===== config.mk =====
export PLATFORM = ihp-sg13g2
export DESIGN_NAME = mem_port_arbiter
export DESIGN_NICKNAME = d
export VERILOG_FILES = /design/src/rtl/mem_port_arbiter.sv
export SDC_FILE = /design/constraint.sdc
export NUM_CORES = 1
export LEC_CHECK = 0
export BUFFER_PORTS_ARGS = -buffer_cell sg13g2_buf_2
export CAP_MARGIN = 20
export CORE_ASPECT_RATIO = 1.75
export CORE_MARGIN = 25
export CORE_UTILIZATION = 25
export DETAILED_ROUTE_END_ITERATION = 8
export SYNTH_ARGS = -nofsm -noshare
export SYNTH_HDL_FRONTEND = slang
export SYNTH_SLANG_ARGS = --single-unit

===== constraint.sdc =====
create_clock -name clk_i -period 1.6 [get_ports clk_i]
set_input_delay 0.24 -clock clk_i [delete_from_list [all_inputs] [get_ports clk_i]]
set_output_delay 0.24 -clock clk_i [all_outputs]
set_load 0.03 [all_outputs]

===== src/rtl/mem_port_arbiter.sv =====
// mem_port_arbiter
//   Shares one single-port unified memory between the instruction fetch
//   path and the load/store path. Every access is a req/ack transaction on
//   the memory side. Data accesses take priority over fetches, and a streak
//   counter forces a pending fetch through after STARVE_MAX back-to-back
//   data grants. An optional timeout aborts a grant that never sees an ack.
//
// Ports
//   clk_i, rst_i            clock, asynchronous active-low reset
//   if_req_i/if_addr_i      fetch request (level) and address
//   if_data_o/if_ready_o    fetched instruction, fetch complete
//   dm_read_i/dm_write_i    load / store requests (level), both high = store
//   dm_addr_i/dm_wdata_i    load/store address, store data
//   dm_rdata_o/dm_ready_o   load data, load/store complete
//   err_o                   current completion was a timeout abort
//   stall_o                 pipeline-wide stall
//   mem_req_o/mem_we_o      memory request / write enable
//   mem_addr_o/mem_wdata_o  memory address / write data
//   mem_rdata_i/mem_ack_i   memory read data / one-cycle completion pulse

module mem_port_arbiter #(
    parameter int unsigned ADDR_W     = 32,
    parameter int unsigned DATA_W     = 32,
    parameter int unsigned STARVE_MAX = 4,
    parameter int unsigned TIMEOUT    = 64
) (
    input  logic              clk_i,
    input  logic              rst_i,
    input  logic              if_req_i,
    input  logic [ADDR_W-1:0] if_addr_i,
    output logic [DATA_W-1:0] if_data_o,
    output logic              if_ready_o,
    input  logic              dm_read_i,
    input  logic              dm_write_i,
    input  logic [ADDR_W-1:0] dm_addr_i,
    input  logic [DATA_W-1:0] dm_wdata_i,
    output logic [DATA_W-1:0] dm_rdata_o,
    output logic              dm_ready_o,
    output logic              err_o,
    output logic              stall_o,
    output logic              mem_req_o,
    output logic              mem_we_o,
    output logic [ADDR_W-1:0] mem_addr_o,
    output logic [DATA_W-1:0] mem_wdata_o,
    input  logic [DATA_W-1:0] mem_rdata_i,
    input  logic              mem_ack_i
);

    localparam logic [1:0] IDLE    = 2'd0;
    localparam logic [1:0] GRANT_I = 2'd1;
    localparam logic [1:0] GRANT_D = 2'd2;

    localparam int unsigned SW   = (STARVE_MAX > 0) ? $clog2(STARVE_MAX + 1) : 1;
    localparam int unsigned TW   = (TIMEOUT > 1) ? $clog2(TIMEOUT) : 1;
    localparam int unsigned TLIM = (TIMEOUT > 0) ? TIMEOUT - 1 : 0;

    logic [1:0]        state;
    logic              if_done;
    logic              dm_done;
    logic [DATA_W-1:0] if_data;
    logic [DATA_W-1:0] dm_rdata;
    logic [SW-1:0]     streak;
    logic [TW-1:0]     tcnt;
    logic              err;
    logic              mem_req;
    logic              mem_we;
    logic [ADDR_W-1:0] mem_addr;
    logic [DATA_W-1:0] mem_wdata;

    logic dm_req;
    logic if_pend;
    logic dm_pend;
    logic stall;
    logic starved;
    logic timeout_hit;

    always_comb begin
        dm_req  = dm_read_i | dm_write_i;
        if_pend = if_req_i & ~if_done;
        dm_pend = dm_req & ~dm_done;
        // Gated by reset so the stall releases the instant reset asserts,
        // even though requesters may still be holding their requests.
        stall   = rst_i & (if_pend | dm_pend);
        starved = if_pend & (streak == SW'(STARVE_MAX));
        // The grant cycle count starts at 0 on entry, so the abort edge is
        // the one closing the TIMEOUT-th cycle of mem_req_o.
        timeout_hit = (TIMEOUT > 0) && (tcnt == TW'(TLIM));
    end

    always_ff @(posedge clk_i or negedge rst_i) begin
        if (!rst_i) begin
            state     <= IDLE;
            if_done   <= 1'b0;
            dm_done   <= 1'b0;
            if_data   <= '0;
            dm_rdata  <= '0;
            streak    <= '0;
            tcnt      <= '0;
            err       <= 1'b0;
            mem_req   <= 1'b0;
            mem_we    <= 1'b0;
            mem_addr  <= '0;
            mem_wdata <= '0;
        end else begin
            err <= 1'b0;
            // Pipeline advances: retire both completions. A completion
            // assigned below in the same cycle takes precedence.
            if (!stall) begin
                if_done <= 1'b0;
                dm_done <= 1'b0;
            end
            case (state)
                IDLE: begin
                    if (dm_pend && !starved) begin
                        state     <= GRANT_D;
                        mem_req   <= 1'b1;
                        mem_we    <= dm_write_i;
                        mem_addr  <= dm_addr_i;
                        mem_wdata <= dm_wdata_i;
                        tcnt      <= '0;
                        if (!if_pend)
                            streak <= '0;
                        else if (streak != SW'(STARVE_MAX))
                            streak <= streak + 1'b1;
                    end else if (if_pend) begin
                        state     <= GRANT_I;
                        mem_req   <= 1'b1;
                        mem_we    <= 1'b0;
                        mem_addr  <= if_addr_i;
                        mem_wdata <= '0;
                        tcnt      <= '0;
                        streak    <= '0;
                    end
                end
                GRANT_I, GRANT_D: begin
                    if (mem_ack_i) begin
                        if (state == GRANT_I) begin
                            if_data <= mem_rdata_i;
                            if_done <= 1'b1;
                        end else begin
                            if (!mem_we)
                                dm_rdata <= mem_rdata_i;
                            dm_done <= 1'b1;
                        end
                        mem_req <= 1'b0;
                        mem_we  <= 1'b0;
                        state   <= IDLE;
                    end else if (timeout_hit) begin
                        if (state == GRANT_I) begin
                            if_data <= '0;
                            if_done <= 1'b1;
                        end else begin
                            dm_rdata <= '0;
                            dm_done  <= 1'b1;
                        end
                        err     <= 1'b1;
                        mem_req <= 1'b0;
                        mem_we  <= 1'b0;
                        state   <= IDLE;
                    end else begin
                        tcnt <= tcnt + 1'b1;
                    end
                end
                default: state <= IDLE;
            endcase
        end
    end

    assign if_data_o   = if_data;
    assign if_ready_o  = if_done;
    assign dm_rdata_o  = dm_rdata;
    assign dm_ready_o  = dm_done;
    assign err_o       = err;
    assign stall_o     = stall;
    assign mem_req_o   = mem_req;
    assign mem_we_o    = mem_we;
    assign mem_addr_o  = mem_addr;
    assign mem_wdata_o = mem_wdata;

endmodule


== Yosys cells after proc, flatten, opt, wreduce, memory -nomap -nowiden ==
Index checks and enable logic that the tools add are counted.

* Output and inout port bits: 134
* Flip-flop bits (word level): 144
* Logic and storage cells: 96

* Bitwise operators: 9
* Reductions and logical operators: 14
* Muxes and demuxes: 48
* Equal/unequal tests: 11
* $add $sub $neg: 2

{| class="wikitable"
|+ Operators with widths
! kind !! number
|-
| two-way mux 32 bit || 13
|-
| two-way mux 6 bit || 4
|-
| two-way mux 1 bit || 19
|-
| two-way mux 3 bit || 4
|-
| one-hot mux 6 bit (2 select lines) || 1
|-
| != test 3 bit (second input constant) || 3
|-
| AND reduction 3 bit || 3
|-
| two-way mux 2 bit || 4
|-
| AND reduction 4 bit || 2
|-
| adder 6 x 1 -> 6 bit (second input constant) || 1
|-
| == test 6 bit (second input constant) || 1
|-
| != test 2 bit (second input constant) || 3
|-
| nonzero test 2 bit || 3
|-
| bitwise AND 1 bit || 4
|-
| one-hot mux 1 bit (2 select lines) || 2
|-
| one-hot mux 2 bit (2 select lines) || 1
|-
| AND reduction 2 bit || 2
|-
| adder 3 x 1 -> 3 bit (second input constant) || 1
|-
| == test 3 bit (second input constant) || 1
|-
| != test 3 x 2 -> 1 bit (second input constant) || 1
|-
| inverter 1 bit || 3
|-
| == test 2 x 1 -> 1 bit (second input constant) || 1
|-
| == test 2 bit (second input constant) || 1
|-
| logical NOT 2 bit || 1
|-
| other kinds (4) || 5
|}

== Longest topological paths before layout ==
Gate-level depths: netlist of the first run.

* Word-level depth: 9
* Depth in mapped cells: 8

== Least setup slack after synthesis of the first run ==
Ideal clock, no wire load.

* Kind: input -> output
* Start point: input port if_req_i
* End point: output port stall_o
* Path buffers: 2
* Path slack: 379 ps
* Data arrival time: 981 ps
* Cell stages on the path: 5
* Cell sequence: nor2b_1 a21oi_1 buf_2 buf_2 nor2b_1

* Word-level cells in the longest chain between the ends: 3

{| class="wikitable"
|+ Ends and longest elaborated chain
! what !! RTL line !! RTL
|-
| start, declared || 29 || <nowiki>input logic if_req_i,</nowiki>
|-
| bitwise AND 1 bit || 79 || <nowiki>if_pend = if_req_i & ~if_done;</nowiki>
|-
| bitwise OR 1 bit || 83 || <nowiki>stall = rst_i & (if_pend | dm_pend);</nowiki>
|-
| bitwise AND 1 bit || 83 ||
|-
| end, declared || 40 || <nowiki>output logic stall_o,</nowiki>
|}

No other way between the ends.

== Final worst setup path of the first run ==
* Start point: register state[1]
* End point: register mem_wdata[26], in the netlist mem_wdata_o[26]

* Word-level cells in the longest chain between the ends: 2

{| class="wikitable"
|+ Ends and longest elaborated chain
! what !! RTL line !! RTL
|-
| start, declared || 57 || <nowiki>logic [1:0] state;</nowiki>
|-
| start signal, assigned || 92 || <nowiki>state <= IDLE;</nowiki>
|-
| start signal, assigned || 115 || <nowiki>state <= GRANT_D;</nowiki>
|-
| start signal, assigned || 126 || <nowiki>state <= GRANT_I;</nowiki>
|-
| logical NOT 2 bit || 112 || <nowiki>case (state)</nowiki>
|-
| AND reduction 2 bit (no source line) || -- ||
|-
| end signal, assigned || 119 || <nowiki>mem_wdata <= dm_wdata_i;</nowiki>
|-
| end, declared || 68 || <nowiki>logic [DATA_W-1:0] mem_wdata;</nowiki>
|}

No other way between the ends.
A chain may end at the register's enable or synchronous reset.

==> flow_summary.ini, run 1 <==
[final_layout]
area_growth_syn_to_layout_pct = 42.8
antenna_cells = 0
stdcell_area_um2 = 17000
nNetsFinal = 1183
finish.utilization = 0.365
final_common_cell = buf_2
regArea_um2 = 7050
layout_common_cells = buf_2 (284), dfrbpq_1 (144), o21ai_1 (111)
multi_input_area_um2 = 3930
drive_above_1_share = 0.321
nFillCells = 2923

[global_route]
antenna_found_initial = 0
grt_start_max_net_pins = 17
grt_pass1_wl_um = 48100
grt_usage = 0.0603
overflow = 0
grt_pass1_vias = 6309

[clock_tree]
path_clk_slew_ns = 0.02
cts_root_buffer = buf_16
clock_tree.buffer_depth = 3
numCtsBuffers = 49
cts.sinks = 144
ctsHoldBuffers = 0
cts_tree = done
cts_resized = 0
insertion_delay_ns = 0.29
cts_setup_buffers = 0
htreeDepth = 5

[sta]
skew_ns = 0.00894
drv_fanout = 1
slew_viol_final = 0
final-setup-viol-count = 0
slew_headroom = 0.894
finalHoldViolCount = 0
tightest_slew_ns = 0.266
fin_crit_sh = 0.903
fin_crit_ns = 1.45
max_freq_ghz = 0.692
rsz0062_at_grt = no
tns_ns = 0
setup_ws_ns = 0.154

[yosys]
synth_comb_area_leader = simple AND/OR/NAND/NOR gates
ys_seq_area_frac = 0.593
ys_warn_count = 1
synth_flop_cell = dfrbpq_1
ys_ff_latch = 144
synth_area_um2 = 11900
yosys.area_share.simple = 0.196
synthMuxAreaShare = 0.00152
synth_area_per_cell_um2 = 17.5
synth_xor_area_frac = 0.00366
yosysUniqueCellTypes = 28
syn_nets = 813
synth-compound-area-share = 0.129
syn-instance-count = 679

[status]
violations = max-fanout violations
outcome = finished with violations

[hold_path]
hp-class = in -> reg

[detailed_routing]
antenna_left = 0
num_vias = 5976
dr.first_iter.drc_count = 280
drc_errors = 0
wirelength_um = 33200
wire_per_inst_um = 31.2
dr.pass1.iters = 4
via_per_inst = 5.62

[setup_path]
crit_type = reg -> reg
cp_slowest_stage_delay_ns = 0.33
cpMaxStageDelayCell = and3_1
worstPathArrival_ns = 1.60
cp_data_required_time_ns = 1.76
end_kind = register
crit_path_start_kind = register
path_cells = nor2_2, and3_1, buf_8, buf_2, buf_1, nand3_1, o21ai_1
cp_max_fo = 8

[place]
gp_congestion = 0.571
pre_cts_ws_ns = 0.109
place_area_um2 = 14700
dp_hpwl_um = 27200
port-buffer-count = 267

[die]
dieHeight_um = 339
fp.dieArea_um2 = 72800
core-area_um2 = 46500
rows = 75
io_pins = 268
initial_utilization = 0.256
nWellTaps = 0
die_w_um = 215

[pwr]
pwr-share-comb = 0.284
p_sw_frac = 0.289
clkPwrFrac = 0.315
peakVddDrop_v = 0.0149
p_int_mw = 13.5
switchingPower_mw = 5.50
total_leakage_power_nw = 1980
pwr-share-seq = 0.401
pwr_density_cell_nw_per_um2 = 1120

[job]
cap_violations = 0
## registers in the layout, indices dropped and copies added, names as in the netlist
register     flops
dm_rdata_o      32
if_data_o       32
mem_addr_o      32
mem_wdata_o     32
tcnt             6
streak           3
state            2
dm_ready_o       1
err_o            1
if_ready_o       1
mem_req_o        1
mem_we_o         1
## worst max-delay path, delay by kind of cell, from the launching register on
family                 cells  cell delay (ns)
AOI/OAI and AO/OA          1             0.06
buffers and inverters      3             0.42
DFF                        1             0.22
and+or+nand+nor            3             0.62
## cell families after synthesis
group / after synthesis
and+or+nand+nor: 250
AOI/OAI and AO/OA: 154
DFF: 144
buffers and inverters: 127
xor gates and xnor gates: 3
muxes: 1
## metrics by stage
step / std cells / power (mW) / hold WS, ns
after floorplan: 679 / 10.9 / 0.282
after global placement: 997 / 13.1 / 0.286
after detailed placement: 998 / 13.2 / 0.289
after CTS: 1063 / 19.2 / 0.0757
after global routing: 1063 / 19.9 / 0.0673
final: 1063 / 19.0 / 0.114
## synthesized netlist by cell type (8+ instances only)
master / instances / area share
nand2_1: 37 / 0.023
inv_1: 71 / 0.032
nand3_1: 106 / 0.081
o21ai_1: 111 / 0.085
nor3_1: 8 / 0.0061
nor2_1: 8 / 0.0049
and2_1: 37 / 0.028
a21o_1: 34 / 0.036
nand3b_1: 32 / 0.034
buf_2: 24 / 0.018
dfrbpq_1: 144 / 0.59
buf_1: 26 / 0.016
## per-layer routing
layer | global-route usage | up-vias | wire length (um) | share of wire
Metal3 | 0.0949 | 89 | 15000 | 0.45
Metal1 | - | 3175 | - | -
Metal2 | 0.149 | 2712 | 17600 | 0.53
Metal4 | 0.00171 | 0 | 611 | 0.018
Metal5 | 0 | - | 0 | 0
## area by class of cell
cell class / count / share of cell area
sequential: 144 / 0.415
clock inverter: 16 / 0.00512
inverter: 71 / 0.0227
timing repair buffer: 375 / 0.195
clock buffer: 49 / 0.131
multi-input combinational: 408 / 0.231
## worst paths after layout
check,end,depth (start not counted),startpoint,slack [ns]
min in group asynchronous,dm_ready_o,1,rst_i,0.24
worst min-delay path,dm_rdata_o[18],3,mem_rdata_i[18],0.11
worst min register to register,mem_wdata_o[13],2,mem_wdata_o[13],0.29
max in group asynchronous,mem_wdata_o[25],4,rst_i,0.83
worst max-delay path,mem_wdata_o[26],7,state[1],0.15
worst max register to register,mem_wdata_o[26],7,state[1],0.15
## power by group through the flow
stage	Combinational [mW]	Sequential [mW]	Clock, mW
2_1_floorplan	1.95	8.92	0
3_3_place_gp	5.44	7.65	0
3_5_place_dp	5.49	7.68	0
4_1_cts	5.51	7.66	6.06
5_1_grt	5.91	7.79	6.24
6_report	5.41	7.64	5.99
Power figures use the tool's default switching activity.
==> run 2, diff against run 1 <==
==> constraint.sdc (replaced) <==
create_clock -name clk_i -period 1.4 [get_ports clk_i]
set_input_delay 0.21 -clock clk_i [delete_from_list [all_inputs] [get_ports clk_i]]
set_output_delay 0.21 -clock clk_i [all_outputs]
set_load 0.03 [all_outputs]
==> run 2 against run 1 <==
Net effect:
- the flow still finishes with violations (max-fanout violations)
- sequential power grew 14%
- sequential cell count unchanged
- clock power is 15% higher
- highest routed layer unchanged
- register-to-register slack better by 0.02 ns
- clock skew down 0.0029 ns
==> flow_summary.ini, run 2 (synthesis gave the netlist of run 1 again) <==
[detailed_routing]
antenna_left = 0
highest_layer = Metal4
dr.first_iter.drc_count = 259
route.layer.metal2.wl_um = 17600
wire_per_inst_um = 31.1
dr_wl_metal4_um = 629
drc_errors = 0
via_per_inst = 5.58
wirelength_um = 33300
dr.pass1.iters = 4
metal3RoutedLength_um = 15100
num_vias = 5968

[die]
core-area_um2 = 46500
rows = 75
initial_utilization = 0.256
fp.dieArea_um2 = 72800
io_pins = 268
nWellTaps = 0
dieHeight_um = 339
die_w_um = 215

[sta]
max_freq_ghz = 0.783
fin_crit_ns = 1.28
slew_headroom = 0.896
tightest_slew_ns = 0.262
fin_crit_sh = 0.912
skew_ns = 0.00600
drv_fanout = 1
final-setup-viol-count = 0
slew_viol_final = 0
finalHoldViolCount = 0
hold_slack_ns = 0.0837
tns_ns = 0
rsz0062_at_grt = no
setup_ws_ns = 0.124

[global_route]
overflow = 0
antenna_found_initial = 0
grt_usage = 0.0603
grt_pass1_wl_um = 48000
grt_start_max_net_pins = 17
grt_pass1_vias = 6293

[final_layout]
drive_above_1_share = 0.334
antenna_cells = 0
nFillCells = 2917
area_growth_syn_to_layout_pct = 44.7
finalNonFillerCells = 1069
final_common_cell = buf_2
finish.utilization = 0.370
nNetsFinal = 1189
layout_common_cells = buf_2 (283), dfrbpq_1 (144), o21ai_1 (111)

[pwr]
total_leakage_power_nw = 1970
pwr_density_cell_nw_per_um2 = 1270
peakVddDrop_v = 0.00887

[status]
violations = max-fanout violations
outcome = finished with violations

[hold_path]
hp-class = in -> reg
min_path_cells = 3

[setup_path]
path_cells = inv_1, a21oi_2, buf_4, nor2b_2, buf_2
crit_buf_inv = 3
crit_type = reg -> out
cp_slowest_stage_delay_ns = 0.23
path_delay_family = buffers and inverters
crit_cells = 5
crit_path_start_kind = register
cpMaxStageDelayCell = dfrbpq_1
cp_max_fo = 8
cp_data_required_time_ns = 1.19
worstPathArrival_ns = 1.07
reg2reg_depth = 6
end_kind = primary output

[clock_tree]
cts_tree = done
numCtsBuffers = 49
insertion_delay_ns = 0.29
ctsHoldBuffers = 0
clock_tree.buffer_depth = 3
cts_root_buffer = buf_16
cts.sinks = 144
htreeDepth = 5
path_clk_slew_ns = 0.02

[place]
pre_cts_ws_ns = 0.0798
dp.cells = 1004
dp_hpwl_um = 27200
gp_congestion = 0.573
port-buffer-count = 267

[job]
cap_violations = 0
[run 2: cell types whose count changed in the layout (fill, tap and decap cells not counted), sizes merged]
cell / previous run / this run
buf: 424 / 430
[run 2: final cells by class]
class	count	area [um2]	share of cell area
clock buffers	49	2220	0.129
inverters	71	386	0.0224
flip-flops and latches	144	7050	0.410
multi-input cells	408	3940	0.229
repair buffers	381	3520	0.205
clock inverters	16	87.1	0.00506
[run 2: per-stage QoR]
stage | cell area (um2) | power [mW]
after floorplan | 11900 | 12.4
after global placement | 14900 | 15.1
after detailed placement | 14900 | 15.2
after CTS | 17200 | 22.2
after global routing | 17200 | 23.0
final | 17200 | 21.9
[run 2: worst paths after layout]
kind	start	endpoint	slack [ns]
setup / recovery	dm_ready_o	stall_o	0.12
hold / removal	dm_wdata_i[27]	mem_wdata_o[27]	0.08
setup reg to reg	streak[1]	mem_addr_o[0]	0.17
hold reg to reg	mem_wdata_o[2]	mem_wdata_o[2]	0.29
max in group asynchronous	rst_i	dm_rdata_o[13]	0.70
min in group asynchronous	rst_i	mem_addr_o[8]	0.31
[run 2: report_power, final]
part | internal (mW) | switching [mW]
sequential | 8.12 | 0.622
combinational | 2.40 | 3.92
clock | 5.10 | 1.78
[run 2: worst register-to-register path: stages (launching register included)]
cell	delay [ns]
dfrbpq_1	0.23
nor2_1	0.08
a221oi_1	0.21
buf_1	0.22
buf_1	0.17
nand3b_1	0.10
nand3_1	0.09
[run 2: routing by layer]
layer | vias up | GRT usage
Metal5 | - | 0
Metal4 | 0 | 0.00118
Metal3 | 77 | 0.0940
Metal2 | 2713 | 0.151
Metal1 | 3178 | -
[run 2: repair_timing]
item / CTS / global route
endpoints found under the setup margin: 1 / 1
hold endpoints to repair: 0 / 0
setup buffers: 0 / 0
resized for setup: 2 / 2
==> run 3, diff against run 2 <==
--- a/config.mk
+++ b/config.mk
@@ -7,7 +7,7 @@
 export LEC_CHECK = 0
 export BUFFER_PORTS_ARGS = -buffer_cell sg13g2_buf_2
 export CAP_MARGIN = 20
-export CORE_ASPECT_RATIO = 1.75
+export CORE_ASPECT_RATIO = 1.2
 export CORE_MARGIN = 25
 export CORE_UTILIZATION = 25
 export DETAILED_ROUTE_END_ITERATION = 8
==> run 3 against run 2 <==
Net effect:
- the run still ends with max-fanout violations unresolved
- clock power down 28%
- hold slack worse by 0.066 ns
- critical path depth unchanged
- power down 9.0%
- combinational power about the same
- clock skew up 0.0068 ns
- die area down 1.1%
- largest cell class unchanged
- highest routed layer unchanged
==> flow_summary.ini, run 3 (synthesis gave the netlist of run 1 again) <==
[status]
outcome = finished with violations
violations = max-fanout violations

[setup_path]
cpMostUsedCell = nor2b_1
cpMaxStageDelayCell = dfrbpq_1
end_kind = primary output
reg2reg_depth = 6
path_cells = nor2b_1, a21oi_1, buf_4, nor2b_1, buf_2
crit_path_start_kind = register
worstPathArrival_ns = 1.11
cp_slowest_stage_delay_ns = 0.22
cp_data_required_time_ns = 1.19
cp_max_fo = 8
crit_type = reg -> out

[final_layout]
nNetsFinal = 1234
layout_common_cells = buf_2 (290), dfrbpq_1 (144), o21ai_1 (111)
final_common_cell = buf_2
stdcell_area_um2 = 17200
area_growth_syn_to_layout_pct = 44.2
drive_above_1_share = 0.320
antenna_cells = 0

[pwr]
total_leakage_power_nw = 1960
pwr_density_cell_nw_per_um2 = 1160
power.total_mw = 20.0
peakVddDrop_v = 0.0113

[detailed_routing]
dr.first_iter.drc_count = 398
drc_errors = 0
via_per_inst = 5.65
wire_per_inst_um = 31.0
num_vias = 6289
antenna_left = 0
wirelength_um = 34500
dr.pass1.iters = 4

[global_route]
antenna_found_initial = 0
grt_pass1_vias = 6535
grt_pass1_wl_um = 50000
grt_usage = 0.0622
grt_start_max_net_pins = 17
overflow = 0

[die]
initial_utilization = 0.256
dieHeight_um = 289
rows = 62
core-area_um2 = 46500
nWellTaps = 0
io_pins = 268
die_w_um = 249
fp.dieArea_um2 = 72000

[sta]
drv_fanout = 1
slew_headroom = 0.906
rsz0062_at_grt = no
finalHoldViolCount = 0
tns_ns = 0
skew_ns = 0.0128
slew_viol_final = 0
final-setup-viol-count = 0
fin_crit_sh = 0.944
tightest_slew_ns = 0.237
max_freq_ghz = 0.757
fin_crit_ns = 1.32

[clock_tree]
numCtsBuffers = 49
path_clk_slew_ns = 0.03
clock_tree.buffer_depth = 3
cts_tree = done
insertion_delay_ns = 0.37
cts_root_buffer = buf_8
cts.sinks = 144
htreeDepth = 5
cts_setup_buffers = 0

[place]
port-buffer-count = 267
dp_hpwl_um = 27400
gp_congestion = 0.568
place_area_um2 = 14800

[hold_path]
hp-class = in -> reg
min_path_cells = 3

[job]
cap_violations = 0
## run 3: area by class of cell
type | count | area, um2
Inverter | 71 | 388
Multi-Input combinational cell | 408 | 3930
Clock inverter | 16 | 87.1
Timing Repair Buffer | 426 | 4190
Sequential cell | 144 | 7050
Fill cell | 2917 | 29300
Clock buffer | 49 | 1500
## run 3: stage by stage
step | setup WS (ns) | instances | hold slack, ns | utilization
finish | 0.0783 | 1114 | 0.0177 | 0.369
global route | 0.00686 | 1114 | 0.00540 | 0.369
CTS | 0.0283 | 1114 | 0.00294 | 0.369
detailed placement | 0.127 | 1004 | 0.287 | 0.319
global placement | 0.136 | 1004 | 0.286 | 0.319
floorplan | 0.210 | 679 | 0.282 | -
## run 3: power breakdown
part | internal (mW) | switching, mW
Combinational | 2.37 | 3.94
Clock | 3.42 | 1.52
Sequential | 8.11 | 0.627
Total | 13.9 | 6.08
## run 3: per-layer routing
metal | up-vias | GRT usage | routed length, um
Metal4 | 0 | 0.00124 | 819
Metal1 | 3273 | - | -
Metal2 | 2910 | 0.155 | 18500
Metal3 | 106 | 0.0981 | 15300
Metal5 | - | 0 | 0
## run 3: final timing paths
kind	slack [ns]	from	end
setup / recovery	0.08	if_ready_o	stall_o
hold reg to reg	0.29	dm_rdata_o[1]	dm_rdata_o[1]
hold / removal	0.02	mem_rdata_i[23]	dm_rdata_o[23]
min in group asynchronous	0.13	rst_i	dm_ready_o
max in group asynchronous	0.83	rst_i	tcnt[3]
setup reg to reg	0.14	state[1]	mem_wdata_o[31]
## run 3: timing repair
item | CTS | global route
endpoints found under the hold margin | 45 | 0
gates resized for setup | 0 | 2
setup endpoints to repair | 0 | 1
hold buffers | 45 | 0
## run 3: worst max-delay path: cells and delay by family (launching register included)
kind | cells | cell delay, ns
buf+inv | 2 | 0.25
flops | 1 | 0.22
simple gates | 2 | 0.20
compound gates | 1 | 0.08
